Note: the PDK is modified. The flow below ran on IHP SG13G2 with a modified .lib file, in which the cells' delays, pin capacitances and power were randomly rescaled. The results are therefore not those of the original IHP SG13G2. The other PDK files (.lef, .gds, wire RC) are unchanged.

[config.mk]
export PLATFORM = ihp-sg13g2
export DESIGN_NAME = jk_excitation_driver
export DESIGN_NICKNAME = d
export VERILOG_FILES = /design/src/rtl/jk_pkg.sv /design/src/rtl/jk_excite_bit.sv /design/src/rtl/jk_excitation_driver.sv
export SDC_FILE = /design/constraint.sdc
export NUM_CORES = 1
export LEC_CHECK = 0
export BUFFER_PORTS_ARGS = -buffer_cell sg13g2_buf_4
export CAP_MARGIN = 10
export CORE_AREA = 18 18 90 93
export DETAILED_ROUTE_END_ITERATION = 12
export DIE_AREA = 0 0 108 111
export GPL_TIMING_DRIVEN = 1
export LIB_FILES = /design/modified/sg13g2_stdcell_typ_1p20V_25C.lib
export PLACE_DENSITY = 0.77
export SLEW_MARGIN = 5
export SYNTH_ARGS = -nofsm -noshare
export SYNTH_HDL_FRONTEND = slang
export SYNTH_HIERARCHICAL = 1
export SYNTH_SLANG_ARGS = --single-unit
[constraint.sdc]
create_clock -name clk -period 2 [get_ports clk]
set_input_delay 0.1 -clock clk [delete_from_list [all_inputs] [get_ports clk]]
set_output_delay 0.1 -clock clk [all_outputs]
set_load 0.01 [all_outputs]
[src/rtl/jk_pkg.sv]
// Shared types and constants for the JK excitation driver.
// State, excitation encodings ({J,K}) and the default bank width.
package jk_pkg;

  localparam int JK_W_DEFAULT = 4;

  localparam logic [1:0] JK_HOLD  = 2'b00;
  localparam logic [1:0] JK_SET   = 2'b10;
  localparam logic [1:0] JK_RESET = 2'b01;

  typedef enum logic [1:0] {
    IDLE  = 2'd0,
    DRIVE = 2'd1,
    CHECK = 2'd2
  } state_t;

endpackage

[src/rtl/jk_excite_bit.sv]
// Combinational JK excitation for one flip-flop: maps (current, next) to {J,K}.
// Don't-care entries are resolved to 0 so J=K=1 (toggle) can never appear.
module jk_excite_bit
  import jk_pkg::*;
(
  input  logic       i_cur,
  input  logic       i_nxt,
  output logic [1:0] o_jk
);

  always_comb begin
    o_jk = JK_HOLD;
    if (!i_cur && i_nxt) o_jk = JK_SET;
    else if (i_cur && !i_nxt) o_jk = JK_RESET;
  end

endmodule

[src/rtl/jk_excitation_driver.sv]
// Drives a W-bit JK flip-flop bank toward requested target words, one-cycle J/K pulse per word.
// Optional readback check of q_fb against the mirror is enabled by JK_DRIVE_VERIFY_EN.
module jk_excitation_driver
  import jk_pkg::*;
#(
  parameter int W     = JK_W_DEFAULT,
  parameter int CNT_W = 16
) (
  input  logic             clk,
  input  logic             rst,
  input  logic             in_valid,
  output logic             in_ready,
  input  logic [W-1:0]     in_data,
  output logic [W-1:0]     j,
  output logic [W-1:0]     k,
  input  logic [W-1:0]     q_fb,
  output logic             done,
  output logic             err,
  input  logic             clr_err,
  output logic [CNT_W-1:0] word_cnt
);

  state_t             r_state, w_state_next;
  logic [W-1:0]       r_j, w_j_next;
  logic [W-1:0]       r_k, w_k_next;
  logic [W-1:0]       r_mirror, w_mirror_next;
  logic [W-1:0]       r_target, w_target_next;
  logic [CNT_W-1:0]   r_cnt, w_cnt_next;
  logic               r_done, w_done_next;
  logic [W-1:0]       w_exc_j, w_exc_k;

  // Excitation is always taken against the mirror, which tracks the bank's Q.
  for (genvar gi = 0; gi < W; gi++) begin : g_exc
    logic [1:0] w_jk;
    jk_excite_bit u_bit (
      .i_cur (r_mirror[gi]),
      .i_nxt (in_data[gi]),
      .o_jk  (w_jk)
    );
    assign w_exc_j[gi] = w_jk[1];
    assign w_exc_k[gi] = w_jk[0];
  end

`ifdef JK_DRIVE_VERIFY_EN
  logic r_err, w_err_next;
  assign err = r_err;
`else
  logic w_unused;
  assign w_unused = ^{q_fb, clr_err};
  assign err      = 1'b0;
`endif

  assign in_ready = (r_state == IDLE) && !rst;
  assign j        = r_j;
  assign k        = r_k;
  assign done     = r_done;
  assign word_cnt = r_cnt;

  always_comb begin
    w_state_next  = r_state;
    w_j_next      = '0;
    w_k_next      = '0;
    w_mirror_next = r_mirror;
    w_target_next = r_target;
    w_cnt_next    = r_cnt;
    w_done_next   = 1'b0;
`ifdef JK_DRIVE_VERIFY_EN
    w_err_next    = r_err & ~clr_err;
`endif
    case (r_state)
      IDLE: begin
        if (in_valid) begin
          w_target_next = in_data;
          w_cnt_next    = r_cnt + 1'b1;
          w_j_next      = w_exc_j;
          w_k_next      = w_exc_k;
          w_state_next  = DRIVE;
        end
      end
      DRIVE: begin
        // The bank samples J/K at this edge, so its Q becomes the target.
        w_mirror_next = r_target;
`ifdef JK_DRIVE_VERIFY_EN
        w_state_next  = CHECK;
`else
        w_state_next  = IDLE;
        w_done_next   = 1'b1;
`endif
      end
`ifdef JK_DRIVE_VERIFY_EN
      CHECK: begin
        if (q_fb != r_mirror) w_err_next = 1'b1;
        w_done_next  = 1'b1;
        w_state_next = IDLE;
      end
`endif
      default: w_state_next = IDLE;
    endcase
  end

  always_ff @(posedge clk or posedge rst) begin
    if (rst) begin
      r_state  <= IDLE;
      r_j      <= '0;
      r_k      <= '0;
      r_mirror <= '0;
      r_target <= '0;
      r_cnt    <= '0;
      r_done   <= 1'b0;
`ifdef JK_DRIVE_VERIFY_EN
      r_err    <= 1'b0;
`endif
    end else begin
      r_state  <= w_state_next;
      r_j      <= w_j_next;
      r_k      <= w_k_next;
      r_mirror <= w_mirror_next;
      r_target <= w_target_next;
      r_cnt    <= w_cnt_next;
      r_done   <= w_done_next;
`ifdef JK_DRIVE_VERIFY_EN
      r_err    <= w_err_next;
`endif
    end
  end

endmodule
[ihp-sg13g2_excerpts/config.mk]
# Excerpt of ihp-sg13g2/config.mk
# The design's config.mk overrides what is set with ?=.
export DONT_USE_CELLS += \
sg13g2_lgcp_1 \
sg13g2_sighold \
sg13g2_slgcp_1 \
sg13g2_dfrbp_2
export IO_PLACER_V ?= Metal2
export IO_PLACER_H ?= Metal3
export MIN_ROUTING_LAYER    ?= Metal2
export MAX_ROUTING_LAYER    ?= Metal5
[ihp-sg13g2_excerpts/tech.lef]
# Excerpt of ihp-sg13g2/lef/sg13g2_tech.lef
LAYER Metal2
  TYPE ROUTING ;
  DIRECTION VERTICAL ;
  PITCH 0.48 ;
  WIDTH 0.20 ;
END Metal2
LAYER Metal3
  TYPE ROUTING ;
  DIRECTION HORIZONTAL ;
  PITCH 0.42 ;
  WIDTH 0.20 ;
END Metal3
LAYER Metal4
  TYPE ROUTING ;
  DIRECTION VERTICAL ;
  PITCH 0.48 ;
  WIDTH 0.20 ;
END Metal4
LAYER Metal5
  TYPE ROUTING ;
  DIRECTION HORIZONTAL ;
  PITCH 0.42 ;
  WIDTH 0.20 ;
END Metal5
# Excerpt of ihp-sg13g2/lef/sg13g2_stdcell.lef
SITE CoreSite
  CLASS CORE ;
  SIZE 0.48 BY 3.78 ;
END CoreSite
[ihp-sg13g2_excerpts/setRC.tcl]
# Excerpt of ihp-sg13g2/setRC.tcl
# Resistance in kohm and capacitance in pF, per um of wire. Final timing uses extracted values instead.
set_layer_rc -layer Metal2 -resistance 2.53519E-03 -capacitance 1.69121E-04
set_layer_rc -layer Metal3 -resistance 1.54329E-03 -capacitance 1.82832E-04
set_layer_rc -layer Metal4 -resistance 6.31424E-04 -capacitance 1.66454E-04
set_layer_rc -layer Metal5 -resistance 6.84051E-04 -capacitance 8.57431E-05
set_wire_rc -signal -resistance 2.07259E-03 -capacitance 1.73072E-04
set_wire_rc -clock -resistance 2.48603E-03 -capacitance 1.44812E-04
[ihp-sg13g2_excerpts/modified/cells.lib]
/* modified .lib: these are not the original PDK's values */
/* Excerpt of the modified library that the flow read. It holds, for a selection of cell families,
   the type with the most instances after synthesis (run 1). Some cells of the worst setup path
   after layout (run 1) are included. Some of that path's arcs have their delay table, with only the
   index points near the path's slews and loads. Where several tables fit an arc's edges, the
   slowest sets its delay; tables that set no delay on this path are left out. Further tables are
   examples, with their first few index points only. Other cells, attributes and tables are omitted.
   */
/* /design/modified/sg13g2_stdcell_typ_1p20V_25C.lib (modified) */
library (sg13g2_stdcell_typ_1p20V_25C) {
  delay_model : table_lookup;
  capacitive_load_unit (1,pf);
  leakage_power_unit : "1pW";
  time_unit : "1ns";
  voltage_unit : "1V";
  input_threshold_pct_fall : 50;
  input_threshold_pct_rise : 50;
  nom_voltage : 1.2;
  output_threshold_pct_fall : 50;
  output_threshold_pct_rise : 50;
  slew_lower_threshold_pct_fall : 20;
  slew_lower_threshold_pct_rise : 20;
  slew_upper_threshold_pct_fall : 80;
  slew_upper_threshold_pct_rise : 80;
  power_lut_template (POWER_7x7ds1) {
    variable_1 : input_transition_time;
    variable_2 : total_output_net_capacitance;
  }
  lu_table_template (TIMING_DELAY_7x7ds1) {
    variable_1 : input_net_transition;
    variable_2 : total_output_net_capacitance;
  }
  power_lut_template (passive_POWER_7x1ds1) {
    variable_1 : input_transition_time;
  }
  cell (sg13g2_and2_1) {
    area : 9.072;
    cell_leakage_power : 126.601;
    pin (X) {
      direction : "output";
      function : "(A*B)";
      timing () {
        related_pin : "A";
        timing_sense : positive_unate;
        timing_type : combinational;
        cell_rise (TIMING_DELAY_7x7ds1) {
          index_1 ("0.0186, 0.0966");
          index_2 ("0.001, 0.0234");
          values ( \
            "0.0888387, 0.18101", \
            "0.131973, 0.225448" \
          );
        }
      }
    }
    pin (A) {
      direction : "input";
      capacitance : 0.0020849;
    }
    pin (B) {
      direction : "input";
      capacitance : 0.00207962;
    }
  }
  cell (sg13g2_buf_1) {
    area : 7.2576;
    cell_leakage_power : 80.5314;
    pin (X) {
      direction : "output";
      function : "A";
      timing () {
        related_pin : "A";
        timing_sense : positive_unate;
        timing_type : combinational;
        cell_rise (TIMING_DELAY_7x7ds1) {
          index_1 ("0.0186, 0.0966");
          index_2 ("0.001, 0.0234, 0.039");
          values ( \
            "0.0760424, 0.176432, 0.243103", \
            "0.126951, 0.228319, 0.295099" \
          );
        }
      }
    }
    pin (A) {
      direction : "input";
      capacitance : 0.00205968;
    }
  }
  cell (sg13g2_dfrbpq_1) {
    area : 48.9888;
    cell_leakage_power : 581.988;
    pin (Q) {
      direction : "output";
      function : "IQ";
      timing () {
        related_pin : "CLK";
        timing_sense : non_unate;
        timing_type : rising_edge;
        cell_rise (TIMING_DELAY_7x7ds1) {
          index_1 ("0.0186, 0.0966");
          index_2 ("0.001, 0.0234, 0.039, 0.0648");
          values ( \
            "0.234468, 0.332334, 0.397308, 0.505113", \
            "0.290824, 0.389553, 0.454701, 0.561969" \
          );
        }
      }
    }
    pin (CLK) {
      direction : "input";
      capacitance : 0.00285277;
      internal_power () {
        rise_power (passive_POWER_7x1ds1) {
          index_1 ("0.0186, 0.0966, 0.174");
          values ( \
            "0.0146922, 0.0141785, 0.0142136" \
          );
        }
      }
    }
    pin (D) {
      direction : "input";
      capacitance : 0.00146221;
    }
    pin (RESET_B) {
      direction : "input";
      capacitance : 0.00523926;
    }
    ff (IQ,IQN) {
      clear : "RESET_B'";
      clocked_on : "CLK";
      next_state : "D";
    }
  }
  cell (sg13g2_inv_1) {
    area : 5.4432;
    cell_leakage_power : 88.8345;
    pin (Y) {
      direction : "output";
      function : "!(A)";
      timing () {
        related_pin : "A";
        timing_sense : negative_unate;
        timing_type : combinational;
        cell_rise (TIMING_DELAY_7x7ds1) {
          index_1 ("0.0186, 0.0966, 0.174");
          index_2 ("0.001, 0.0234");
          values ( \
            "0.0234438, 0.0967825", \
            "0.0454101, 0.145212", \
            "0.0563836, 0.183574" \
          );
        }
      }
    }
    pin (A) {
      direction : "input";
      capacitance : 0.00246601;
    }
  }
  cell (sg13g2_mux2_1) {
    area : 18.144;
    cell_leakage_power : 169.974;
    pin (X) {
      direction : "output";
      function : "(!S*A0)+(S*A1)";
      timing () {
        related_pin : "A0";
        timing_sense : positive_unate;
        timing_type : combinational;
        cell_rise (TIMING_DELAY_7x7ds1) {
          index_1 ("0.0186, 0.0966, 0.174");
          index_2 ("0.001, 0.0234, 0.039");
          values ( \
            "0.135307, 0.256255, 0.332279", \
            "0.196129, 0.317647, 0.393837", \
            "0.237519, 0.360566, 0.437001" \
          );
        }
      }
      internal_power () {
        related_pin : "S";
        rise_power (POWER_7x7ds1) {
          index_1 ("0.0186, 0.0966");
          index_2 ("0.001, 0.0234, 0.039");
          values ( \
            "0.00989368, 0.0103085, 0.0103385", \
            "0.00979412, 0.0101879, 0.0102516" \
          );
        }
      }
    }
    pin (A0) {
      direction : "input";
      capacitance : 0.00316983;
    }
    pin (A1) {
      direction : "input";
      capacitance : 0.00328846;
    }
    pin (S) {
      direction : "input";
      capacitance : 0.00575735;
    }
  }
  cell (sg13g2_nand3_1) {
    area : 9.072;
    cell_leakage_power : 87.1848;
    pin (Y) {
      direction : "output";
      function : "!(A*B*C)";
      timing () {
        related_pin : "B";
        timing_sense : negative_unate;
        timing_type : combinational;
        cell_fall (TIMING_DELAY_7x7ds1) {
          index_1 ("0.0966, 0.174");
          index_2 ("0.001, 0.0234");
          values ( \
            "0.132433, 0.372519", \
            "0.16105, 0.4252" \
          );
        }
      }
    }
    pin (A) {
      direction : "input";
      capacitance : 0.00224622;
    }
    pin (B) {
      direction : "input";
      capacitance : 0.0023474;
    }
    pin (C) {
      direction : "input";
      capacitance : 0.00232375;
    }
  }
  cell (sg13g2_nand4_1) {
    area : 10.8864;
    pin (Y) {
      direction : "output";
      function : "!(A*B*C*D)";
      timing () {
        related_pin : "D";
        timing_sense : negative_unate;
        timing_type : combinational;
        cell_fall (TIMING_DELAY_7x7ds1) {
          index_1 ("0.3294, 0.6408");
          index_2 ("0.001, 0.0234");
          values ( \
            "0.254658, 0.591205", \
            "0.313349, 0.70537" \
          );
        }
      }
    }
    pin (A) {
      direction : "input";
      capacitance : 0.0022394;
    }
    pin (B) {
      direction : "input";
      capacitance : 0.00234807;
    }
    pin (C) {
      direction : "input";
      capacitance : 0.00236267;
    }
    pin (D) {
      direction : "input";
      capacitance : 0.00233949;
    }
  }
  cell (sg13g2_nor2b_1) {
    area : 9.072;
    cell_leakage_power : 108.114;
    pin (Y) {
      direction : "output";
      function : "!(A+!B_N)";
    }
    pin (A) {
      direction : "input";
      capacitance : 0.00257266;
    }
    pin (B_N) {
      direction : "input";
      capacitance : 0.00199402;
    }
  }
  cell (sg13g2_nor3_1) {
    area : 9.072;
    pin (Y) {
      direction : "output";
      function : "!(A+B+C)";
      timing () {
        related_pin : "C";
        timing_sense : negative_unate;
        timing_type : combinational;
        cell_rise (TIMING_DELAY_7x7ds1) {
          index_1 ("0.0966, 0.174");
          index_2 ("0.001, 0.0234");
          values ( \
            "0.13268, 0.473631", \
            "0.16002, 0.523974" \
          );
        }
      }
    }
    pin (A) {
      direction : "input";
      capacitance : 0.00264966;
    }
    pin (B) {
      direction : "input";
      capacitance : 0.00265959;
    }
    pin (C) {
      direction : "input";
      capacitance : 0.00255091;
    }
  }
  cell (sg13g2_tielo) {
    area : 7.2576;
    cell_leakage_power : 40.4936;
    pin (L_LO) {
      direction : "output";
      function : "0";
    }
  }
  cell (sg13g2_xnor2_1) {
    area : 14.5152;
    cell_leakage_power : 165.552;
    pin (Y) {
      direction : "output";
      function : "!(A^B)";
      timing () {
        related_pin : "B";
        timing_sense : positive_unate;
        timing_type : combinational;
        when : "A";
        cell_fall (TIMING_DELAY_7x7ds1) {
          index_1 ("0.174, 0.3294");
          index_2 ("0.001, 0.0234");
          values ( \
            "0.189617, 0.333743", \
            "0.234924, 0.383061" \
          );
        }
      }
      internal_power () {
        related_pin : "B";
        rise_power (POWER_7x7ds1) {
          index_1 ("0.0186, 0.0966, 0.174");
          index_2 ("0.001, 0.0234");
          values ( \
            "0.0120911, 0.0120408", \
            "0.0115786, 0.0118182", \
            "0.011587, 0.0118394" \
          );
        }
      }
    }
    pin (A) {
      direction : "input";
      capacitance : 0.00500339;
    }
    pin (B) {
      direction : "input";
      capacitance : 0.0045286;
    }
  }
}
# results with the modified .lib
; ---- The excerpt's cells in the synthesized netlist (run 1)
[synth_cells_by_type]
columns = lib_cell, n, area_um2
row1 = dfrbpq_1, 34, 1665.6
row2 = xnor2_1, 13, 188.7
row3 = mux2_1, 8, 145.2
row4 = and2_1, 8, 72.6
row5 = nor2b_1, 8, 72.6
row6 = nand3_1, 7, 63.5
row7 = inv_1, 3, 16.3
row8 = nand4_1, 2, 21.8
row9 = buf_1, 2, 14.5
row10 = nor3_1, 1, 9.1
row11 = tielo, 1, 7.3
row12 = types not in the excerpt (7), 17, 194.1
row13 = total, 104, 2471.2

; ---- Slew, load and delay along the final worst setup path (run 1)
; Extracted parasitics: loads include the wires, and delays are computed at the effective capacitance, not at the whole load.
[layout_launch]
kind = register to register
launch_clock_arrival_ns = 0.3475
[layout_arcs]
columns = lib_cell, pins, edges, wire_delay_in_ns, input_slew_ns, output_load_pF, cell_delay_ns
row1 = dfrbpq_1, CLK->Q, rise->rise, 0.0000, 0.0628, 0.0240, 0.3673
row2 = nand3_1, B->Y, rise->fall, 0.0003, 0.1553, 0.0030, 0.1777
row3 = nor3_1, C->Y, fall->rise, 0.0000, 0.1113, 0.0168, 0.3810
row4 = nand4_1, D->Y, rise->fall, 0.0002, 0.4043, 0.0061, 0.3480
row5 = xnor2_1, B->Y, fall->fall, 0.0000, 0.2174, 0.0034, 0.2178
[layout_path_end]
arrival_ns = 1.8398
required_time_ns = 2.1639
setup_slack_ns = 0.3241

# results with the modified .lib
==> results of run 1 <==
[synthesized netlist by cell type, drive strengths merged, types with 2 or more instances]
cell type,count
buf,3
dfrbpq,34
and3,2
nand2,7
xnor2,13
and2,8
mux2,8
nand4,2
inv,3
nand3,7
nor2,2
xor2,3
nor2b,8
[power by group]
part           switching [mW]  internal [mW]  total [mW]
Combinational          0.0823          0.216       0.298
Clock                   0.163          0.446       0.609
Sequential             0.0623           1.40        1.47
[cell usage in the layout (no fill, tap or decap)]
cell type  instances
nor2_1             2
nor2b_1            8
mux2_1             8
inv_1              3
nor4_2             1
dfrbpq_1          34
buf_4             47
and2_1             8
xnor2_1           13
nor3_1             1
tielo              1
buf_2              2
buf_1             12
nand3_1            7
nand2b_2           1
nand4_1            2
xor2_1             3
and3_1             2
nand2_1            7
[cell type report]
class / instances / area [µm²] / area share
Timing Repair Buffer: 46 / 570 / 0.177
Multi-Input combinational cell: 63 / 744 / 0.231
Sequential cell: 34 / 1670 / 0.517
Inverter: 3 / 16.3 / 0.00507
Tie cell: 1 / 7.26 / 0.00225
Clock buffer: 15 / 218 / 0.0676
[state kept, by name, summed over array words and instances (netlist names)]
register and count:
word_cnt 16, j 4, k 4, r_mirror 4
r_target 4, done 1, r_state 1
[worst max-delay path by stage]
stage	startpoint	to	slack [ns]	cells past startpoint
finish	word_cnt[2]	word_cnt[7]	0.32	4
global route	word_cnt[1]	word_cnt[15]	0.11	5
detailed placement	word_cnt[5]	word_cnt[15]	0.11	4
CTS	word_cnt[5]	word_cnt[15]	0.08	4
global placement	word_cnt[4]	word_cnt[15]	0.18	4
floorplan	r_state[0]	word_cnt[15]	0.26	5
[layer usage]
metal / GRT usage / up-vias
Metal2: 0.136 / 379
Metal3: 0.0684 / 2
Metal4: 0 / 0
Metal1: - / 476
Metal5: 0 / -
[critical path, delay by kind of cell, from the launching register on]
family           cells  cell delay, ns
AND/OR/NAND/NOR      3            0.91
flip-flops           1            0.37
XOR/XNOR             1            0.22
[kinds of logic (layout without fill, tap and decap cells)]
family,after synthesis,after routing,share of synthesized area
simple gates,39,39,0.148
other cells,1,1,0.00294
mux,8,8,0.0587
xor+xnor,16,16,0.0940
buf+inv,6,64,0.0220
flops,34,34,0.674
[per-stage QoR]
| stage | power (mW) | std cells |
|---|---|---|
| after floorplan | 1.61 | 104 |
| after global placement | 1.78 | 143 |
| after detailed placement | 1.79 | 143 |
| after CTS | 2.39 | 158 |
| after global routing | 2.44 | 162 |
| final | 2.37 | 162 |
[repair_timing]
| action | 4_1_cts | 5_1_grt |
|---|---|---|
| setup endpoints to repair | 0 | 5 |
| hold buffers | 0 | 0 |
| gates resized for setup | 0 | 0 |
| setup buffers | 0 | 4 |
==> out/summary.txt, run 1 <==
vias in the first global route -> 954
GRT Total Usage -> 0.0485
DR WL/cell -> 22.9 µm
first-pass GRT wire length -> 6340 µm
CP required -> 2.16 ns
distinct cell type count after synthesis -> 18
CP max FO -> 5
Worst Skew -> 0.00560 ns
Metal2 wire length -> 2240 µm
PnR worst setup slack -> 0.324 ns
row count -> 19
Synth area leaders -> dfrbpq_1 67%, xnor2_1 7.6%, mux2_1 5.9%
initial antenna violation count -> 0
Synth Register Bits -> 34
reg2reg setup slack -> 0.32 ns
WHS Endpoint -> k[0]
Min-Delay Path Depth -> 3
Max Slew Vio Count -> 0
initial core utilization -> 0.481
crit path launch type -> flop
PortBufs -> 32
Worst Hold Class -> input pin to flop
area share of the largest cell type after synthesis -> 0.674
routed wire length on Metal4 -> 14 µm
Slew @ Worst Pin -> 0.404 ns
CP endpoint kind -> flop
hold slack -> 0.0420 ns
max_cap viols -> 0
Reg-to-Reg End -> word_cnt[7]
Mapped Avg Cell Area -> 23.8 µm²
crit share post-route -> 0.838
cell taking the most area after synthesis -> dfrbpq_1
# DRC -> 0
die width -> 108 µm
Worst slew margin -> 0.839
largest net degree at the start of global routing -> 9
Root Driver -> buf_4
HPWL after detailed placement -> 2840 µm
crit path time final -> 1.68 ns
max-fanout violation count -> 0
Worst VDD drop -> 0.00616 V
Pleak -> 109 nW
Mapped Area -> 2470 µm²
CTS Sinks -> 34
CP max stage delay -> 0.38 ns
maximum clock frequency -> 597 MHz
power density over cell area -> 737 nW/µm²
Core Box Area -> 5140 µm²
DRT iter0 DRCs -> 40
final hold vios -> 0
Nets -> 170
routed wire length -> 3710 µm
worst path cell trace -> nand3_1, nor3_1, nand4_1, xnor2_1
Final ANT Viol Nets -> 0
ANT cells -> 0
Critical R2R Launch -> word_cnt[2]
WS Path Type -> flop to flop
CP max-delay cell -> nor3_1
worst skew pair latency -> 0.35 ns
Final Instance Area -> 3220 µm²
Metal3 WL -> 1460 µm
fill cell count -> 260
die height -> 111 µm
clock-pin slew on the worst setup and hold paths -> 0.07 ns
YS warnings -> 7
Reg2Reg Depth -> 4
Area after DPL -> 2970 µm²
RSZ-0062 raised after global routing -> no
CTS Buffer Depth -> 2
Die ar. -> 12000 µm²
Area growth syn-to-layout -> 30.3%
IO Pins -> 39
vias per inst -> 5.29
Syn Nets -> 116
H-tree levels -> 3
Cells after Synth -> 104
CTS tree -> built
Util after Layout -> 0.627
status -> complete, no violations
Synth Flop Type -> dfrbpq_1
DR top layer -> Metal4
# setup viols final -> 0
sequential area share after synthesis -> 0.674
GR Overflow Total -> 0
RePlAce Congestion -> 0.481
share of layout cells above drive strength 1 -> 0.315
via count -> 857
setup TNS -> 0 ns
cts bufs inserted -> 9
Hold Crit Start -> in_data[0]
pre-CTS WS -> 0.109 ns
Tapcell Cnt -> 0
CP arrival -> 1.84 ns
Detailed Routing Iterations Pass 1 -> 4
No activity file was read; power rests on OpenSTA's default activity.
==> inputs of run 2 (changes only) <==
ABC_AREA = 1   (was default)
CORE_AREA = 18 18 94 97   (was 18 18 90 93)
DIE_AREA = 0 0 112 115   (was 0 0 108 111)
PLACE_DENSITY = 0.76   (was 0.77)
clock period = 1.45 ns   (was 2 ns; I/O delays follow)
# results with the modified .lib
==> run 2 against run 1 <==
The flow now finishes with violations (negative setup slack). Sequential share of layout area is 5.7 points lower. Non-clock buffer count grew 26. Final area grew 13%. Via count grew 12%. Global-route usage rose by 0.079 points. Final cell count increased by 28%. Setup slack worse by 0.73 ns. Critical endpoint is now word_cnt[14].
==> out/summary.txt, run 2 <==
Area growth syn-to-layout -> 39.5%
die width -> 112 µm (+3.7%)
Mapped Avg Cell Area -> 21.2 µm² (-11%)
commonest non-fill, non-tap cell in the layout -> buf_4
# setup viols final -> 7 (+7)
IO Pins -> 39 (unchanged)
routed wire length -> 4230 µm (+14%)
initial antenna violation count -> 0 (unchanged)
multiplexer share of the synthesized area -> 0.0556 (-0.00314)
CP required -> 1.62 ns (-0.54 ns)
commonest cells after routing, fill and taps aside -> 48 x buf_4, 35 x buf_1, 27 x dfrbpq_1, 14 x nor2_2
Tapcell Cnt -> 0 (unchanged)
Final Total Pwr -> 3.55 mW (+50%)
Core Box Area -> 5700 µm² (+11%)
Pleak -> 120 nW (+10%)
Worst slew margin -> 0.861 (+0.0223)
largest net degree at the start of global routing -> 9 (unchanged)
worst skew pair latency -> 0.35 ns (about the same)
Root Driver -> buf_4
Cells after Synth -> 123 (+18%)
distinct cell type count after synthesis -> 19 (+1)
Most Frequent Cell on Critical Path -> nand2_2
DRT iter0 DRCs -> 35 (-13%)
die height -> 115 µm (+3.6%)
area share of the largest cell type after synthesis -> 0.638 (-0.0361)
simple-gate area share of the yosys netlist -> 0.164 (+0.0157)
count leader, synth -> dfrbpq_1
cts bufs inserted -> 9 (unchanged)
Nets -> 214 (+26%)
Synth Flop Type -> dfrbpq_1
Placed Cells -> 180 (+26%)
crit path launch type -> flop
Slew @ Worst Pin -> 0.348 ns (-0.0560 ns)
first-pass GRT wire length -> 6490 µm (+2.5%)
Metal2 wire length -> 2500 µm (+12%)
maximum clock frequency -> 539 MHz (-9.7%)
Detailed Routing Iterations Pass 1 -> 4 (unchanged)
Buf/Inv on CP -> 1 (+1)
YS warnings -> 7 (unchanged)
vias per inst -> 4.65 (-12%)
WS Path Type -> flop to flop
GR Overflow Total -> 0 (unchanged)
Util after Layout -> 0.639 (+0.0125)
ANT cells -> 0 (unchanged)
share of layout cells above drive strength 1 -> 0.469 (+0.154)
PnR worst setup slack -> -0.407 ns (-0.731 ns)
hold slack -> 0.0415 ns (-0.000430 ns)
max reg flops -> 16 (unchanged)
crit path time final -> 1.86 ns (+0.181 ns)
largest family of logic cells by synthesized area -> simple AND/OR/NAND/NOR gates
Worst VDD drop -> 0.00956 V (+55%)
HPWL after detailed placement -> 3160 µm (+11%)
cell taking the most area after synthesis -> dfrbpq_1
CP max-delay cell -> dfrbpq_1
# DRC -> 0 (unchanged)
RePlAce Congestion -> 0.468 (-2.7%)
max_cap viols -> 0 (unchanged)
DR WL/cell -> 20.4 µm (-11%)
final hold vios -> 0 (unchanged)
Synth Register Bits -> 34 (unchanged)
Mapped Area -> 2610 µm² (+5.7%)
CP max FO -> 4 (-1)
H-tree levels -> 3 (unchanged)
max-fanout violation count -> 0 (unchanged)
Final ANT Viol Nets -> 0 (unchanged)
GRT Total Usage -> 0.0493 (+0.000795)
Syn Nets -> 135 (+16%)
Die ar. -> 12900 µm² (+7.4%)
CP arrival -> 2.02 ns (+0.18 ns)
Final Instance Count excl. Fillers -> 207 (+28%)
CP max stage delay -> 0.31 ns (-0.07 ns)
clock-pin slew on the worst setup and hold paths -> 0.07 ns (about the same)
CTS tree -> built
CP endpoint kind -> flop
power density over cell area -> 974 nW/µm² (+32%)
Compound-Gate Fraction of Synth Area -> 0.00347 (+0.00347)
CTS Buffer Depth -> 2 (unchanged)
xor/xnor share of the synthesized area -> 0.0778 (-0.0161)
vias in the first global route -> 1014 (+6.3%)
routed wire length on Metal4 -> 51 µm (+260%)
failing checks -> negative setup slack
sequential area share after synthesis -> 0.638 (-0.0361)
row count -> 20 (+1)
RSZ-0062 raised after global routing -> yes
worst path cell trace -> nand2_2, nor2_2, nand2_2, nor2b_2, nand4_1, nor2b_2, buf_1, nand2_2, xnor2_1
Synth area leaders -> dfrbpq_1 64%, mux2_1 5.6%, xnor2_1 5.6%
initial core utilization -> 0.458 (-0.0228)
Worst Skew -> 0.00568 ns (+0.0000760 ns)
Metal3 WL -> 1680 µm (+15%)
via count -> 962 (+12%)
PortBufs -> 32 (unchanged)
status -> finished, violations left
Max Slew Vio Count -> 0 (unchanged)
crit share post-route -> 1.28 (+0.442)
CTS Sinks -> 34 (unchanged)
commonest cells in the netlist -> 34 x dfrbpq_1, 12 x nand2_1, 11 x nor2b_1, 10 x nor2_2, 10 x xnor2_1
largest delay contributor family on the critical path -> simple AND/OR/NAND/NOR gates
Worst Hold Class -> input pin to flop
==> run 2: cell type report <==
type	instances	area [µm²]
Clock buffer	16	225
Fill cell	289	2050
Inverter	14	94.3
Multi-Input combinational cell	70	838
Sequential cell	34	1680
Tie cell	1	7.26
Timing Repair Buffer	72	800
==> run 2: power breakdown <==
| part | internal, mW | switching (mW) |
|---|---|---|
| sequential | 1.97 | 0.0600 |
| clock | 0.628 | 0.216 |
| combinational | 0.471 | 0.206 |
| total | 3.07 | 0.482 |
==> run 2: final timing paths <==
check	from	end	slack [ns]	depth (start not counted)
setup / recovery	word_cnt[3]	word_cnt[14]	-0.41	9
hold / removal	in_data[0]	k[0]	0.04	3
setup reg to reg	word_cnt[3]	word_cnt[14]	-0.41	9
hold reg to reg	word_cnt[12]	word_cnt[12]	0.48	1
max in group asynchronous	rst	word_cnt[13]	0.76	3
min in group asynchronous	rst	r_mirror[1]	0.18	2
==> run 2: routing by layer <==
layer	vias to the layer above	share of wire	global-route usage
Metal1	571	-	-
Metal2	384	0.59	0.133
Metal3	7	0.40	0.0728
Metal4	0	0.012	0
Metal5	-	0	0
==> run 2: repair_timing <==
item	in CTS	in global routing
pin swaps	8	4
hold buffers	0	0
resized for setup	14	8
setup endpoints to repair	9	27
cloned	0	0
setup buffers	13	5
==> run 2: per-stage QoR <==
step	instance area, µm²	TNS (ns)	setup slack (ns)
after floorplan	2640	-0.944	-0.310
after global placement	3270	-0.713	-0.289
after detailed placement	3270	-1.09	-0.417
after CTS	3630	-1.09	-0.293
after global routing	3640	-2.70	-0.558
final	3640	-1.41	-0.407
==> run 2: worst register-to-register path, delay by kind of cell (launching register included) <==
kind	cells	stage delay [ns]
simple gates	7	1.03
buf+inv	1	0.19
xor+xnor	1	0.15
flops	1	0.31
==> run 2: cell families after synthesis <==
family,count (synthesis)
AND/OR/NAND/NOR,47
flip-flops,34
buffers and inverters,18
XOR/XNOR,14
multiplexers,8
AO/OA/AOI/OAI,1
other,1
==> inputs of run 3 (changes only) <==
ABC_AREA = default   (was 1)
CORE_AREA = 18 18 93 96   (was 18 18 94 97)
DIE_AREA = 0 0 111 114   (was 0 0 112 115)
PLACE_DENSITY = 0.75   (was 0.76)
# results with the modified .lib
==> run 3 against run 2 <==
The run still ends with negative setup slack unresolved. Clock skew rose by 0.0033 ns. Setup slack improved by 0.27 ns. Die area decreased by 1.8%. Wire length increased by 1.7%. Hold slack got worse by 0.020 ns. Clock power increased by 0.8%. Core utilization fell by 3.2 points. Largest power group unchanged.
==> out/summary.txt, run 3 (synthesis results as in run 1) <==
vias per inst -> 5.19 (+12%)
Worst VDD drop -> 0.00612 V (-36%)
row count -> 20 (unchanged)
DRT iter0 DRCs -> 50 (+43%)
Worst slew margin -> 0.853 (-0.00837)
failing checks -> negative setup slack
CTS Sinks -> 34 (unchanged)
Die ar. -> 12700 µm² (-1.8%)
PortBufs -> 32 (unchanged)
worst path cell trace -> nand3_1, nor4_2, buf_2, nand4_1, xnor2_1
initial core utilization -> 0.439 (-0.0189)
Slew @ Worst Pin -> 0.369 ns (+0.0210 ns)
share of layout cells above drive strength 1 -> 0.326 (-0.143)
status -> finished, violations left
CP max FO -> 8 (+4)
crit path time final -> 1.58 ns (-0.275 ns)
GR Overflow Total -> 0 (unchanged)
Worst Skew -> 0.00897 ns (+0.00329 ns)
initial antenna violation count -> 0 (unchanged)
CP max-delay cell -> dfrbpq_1
IO Pins -> 39 (unchanged)
H-tree levels -> 3 (unchanged)
commonest cells after routing, fill and taps aside -> 47 x buf_4, 33 x buf_1, 30 x dfrbpq_1, 13 x xnor2_1
max_cap viols -> 0 (unchanged)
crit path launch type -> flop
CTS tree -> built
Worst Hold Class -> input pin to flop
Max Slew Vio Count -> 0 (unchanged)
fill cell count -> 276 (-4.5%)
# DRC -> 0 (unchanged)
HPWL after detailed placement -> 3160 µm (about the same)
Detailed Routing Iterations Pass 1 -> 4 (unchanged)
Area growth syn-to-layout -> 38.3%
pre-CTS WS -> -0.147 ns (+0.270 ns)
first-pass GRT wire length -> 6640 µm (+2.2%)
commonest non-fill, non-tap cell in the layout -> buf_4
cts bufs inserted -> 9 (unchanged)
ANT cells -> 0 (unchanged)
PnR worst setup slack -> -0.132 ns (+0.275 ns)
crit share post-route -> 1.09 (-0.190)
GRT Total Usage -> 0.0504 (+0.00112)
worst skew pair latency -> 0.35 ns (about the same)
max-fanout violation count -> 0 (unchanged)
# setup viols final -> 10 (+3)
RSZ-0062 raised after global routing -> yes
CP arrival -> 1.74 ns (-0.28 ns)
Core Box Area -> 5620 µm² (-1.3%)
maximum clock frequency -> 632 MHz (+17%)
Tapcell Cnt -> 0 (unchanged)
Pleak -> 126 nW (+4.5%)
CTS Buffer Depth -> 2 (unchanged)
WS Path Type -> flop to flop
CP endpoint kind -> flop
largest net degree at the start of global routing -> 9 (unchanged)
final hold vios -> 0 (unchanged)
multi-input logic area -> 762 µm² (-9.1%)
routed wire length -> 4300 µm (+1.7%)
Final Total Pwr -> 3.43 mW (-3.4%)
die height -> 114 µm (-0.87%)
max reg flops -> 16 (unchanged)
Util after Layout -> 0.607 (-0.0321)
Nets -> 191 (-11%)
power density over cell area -> 1000 nW/µm² (+3.0%)
Root Driver -> buf_4
CP max stage delay -> 0.30 ns (about the same)
register area -> 1670 µm² (-0.32%)
Final ANT Viol Nets -> 0 (unchanged)
via count -> 955 (-0.73%)
DR WL/cell -> 23.4 µm (+14%)
CP required -> 1.60 ns (-0.02 ns)
die width -> 111 µm (-0.89%)
RePlAce Congestion -> 0.472 (+0.81%)
clock-pin slew on the worst setup and hold paths -> 0.07 ns (about the same)
vias in the first global route -> 1009 (-0.49%)
[run 3: cell count changes in the layout (fill, tap and decap cells not counted), moves of 2 or more]
cell	before	now
nand2_2	8	3
inv_2	10	1
dfrbpq_2	7	4
nand3_1	2	7
dfrbpq_1	27	30
buf_1	35	33
inv_1	4	2
nor2b_2	3	0
xnor2_1	10	13
nor2b_1	10	8
nor2_2	14	0
and2_1	0	8
buf_8	2	0
and3_1	0	2
[run 3: path summary, 6_finish.rpt]
path                              startpoint      endpoint  slack, ns  depth (start not counted)
max in group asynchronous                rst   r_target[3]       0.77                          3
min in group asynchronous                rst   r_target[1]       0.14                          2
worst max register to register   word_cnt[7]  word_cnt[15]      -0.13                          5
worst max-delay path             word_cnt[7]  word_cnt[15]      -0.13                          5
worst min-delay path              in_data[1]          k[1]       0.02                          3
worst min register to register  word_cnt[15]  word_cnt[15]       0.46                          1
[run 3: layout make-up]
type                       count  area share
clock buffer                  16      0.0659
inverter                       3     0.00531
multi-input combinational     63       0.223
sequential                    34       0.490
tie                            1     0.00212
timing repair buffer          67       0.214
[run 3: timing repair]
action                                  4_1_cts  5_1_grt
gates resized for setup                       2        6
setup buffers                                 3        5
endpoints found under the setup margin       10       12
hold buffers                                  0        1
pin swaps                                     4        6
endpoints found under the hold margin         0        1
[run 3: through the flow]
step                      instance area [µm²]  hold slack (ns)  cells  TNS [ns]
after floorplan                          2470            0.204    104     -1.05
after global placement                   3090            0.378    159    -0.281
after detailed placement                 3090            0.384    159    -0.601
after CTS                                3350          0.00890    178    -0.309
after global routing                     3420          0.00849    184     -1.95
final                                    3420           0.0212    184    -0.754
[run 3: layer usage]
metal	routed length, µm	global-route usage	up-vias	part of all wire
Metal4	94	0.00317	0	0.022
Metal5	0	0	-	0
Metal2	2480	0.137	425	0.58
Metal3	1730	0.0722	8	0.40
Metal1	-	-	522	-
[run 3: critical path: cells and delay by family, from the launching register on]
| family | cells | cell delay (ns) |
|---|---|---|
| simple gates | 3 | 0.63 |
| flops | 1 | 0.30 |
| buf+inv | 1 | 0.24 |
| xor+xnor | 1 | 0.22 |
[run 3: power breakdown]
part / switching [mW] / internal, mW
Combinational: 0.186 / 0.387
Clock: 0.223 / 0.628
Sequential: 0.0545 / 1.95
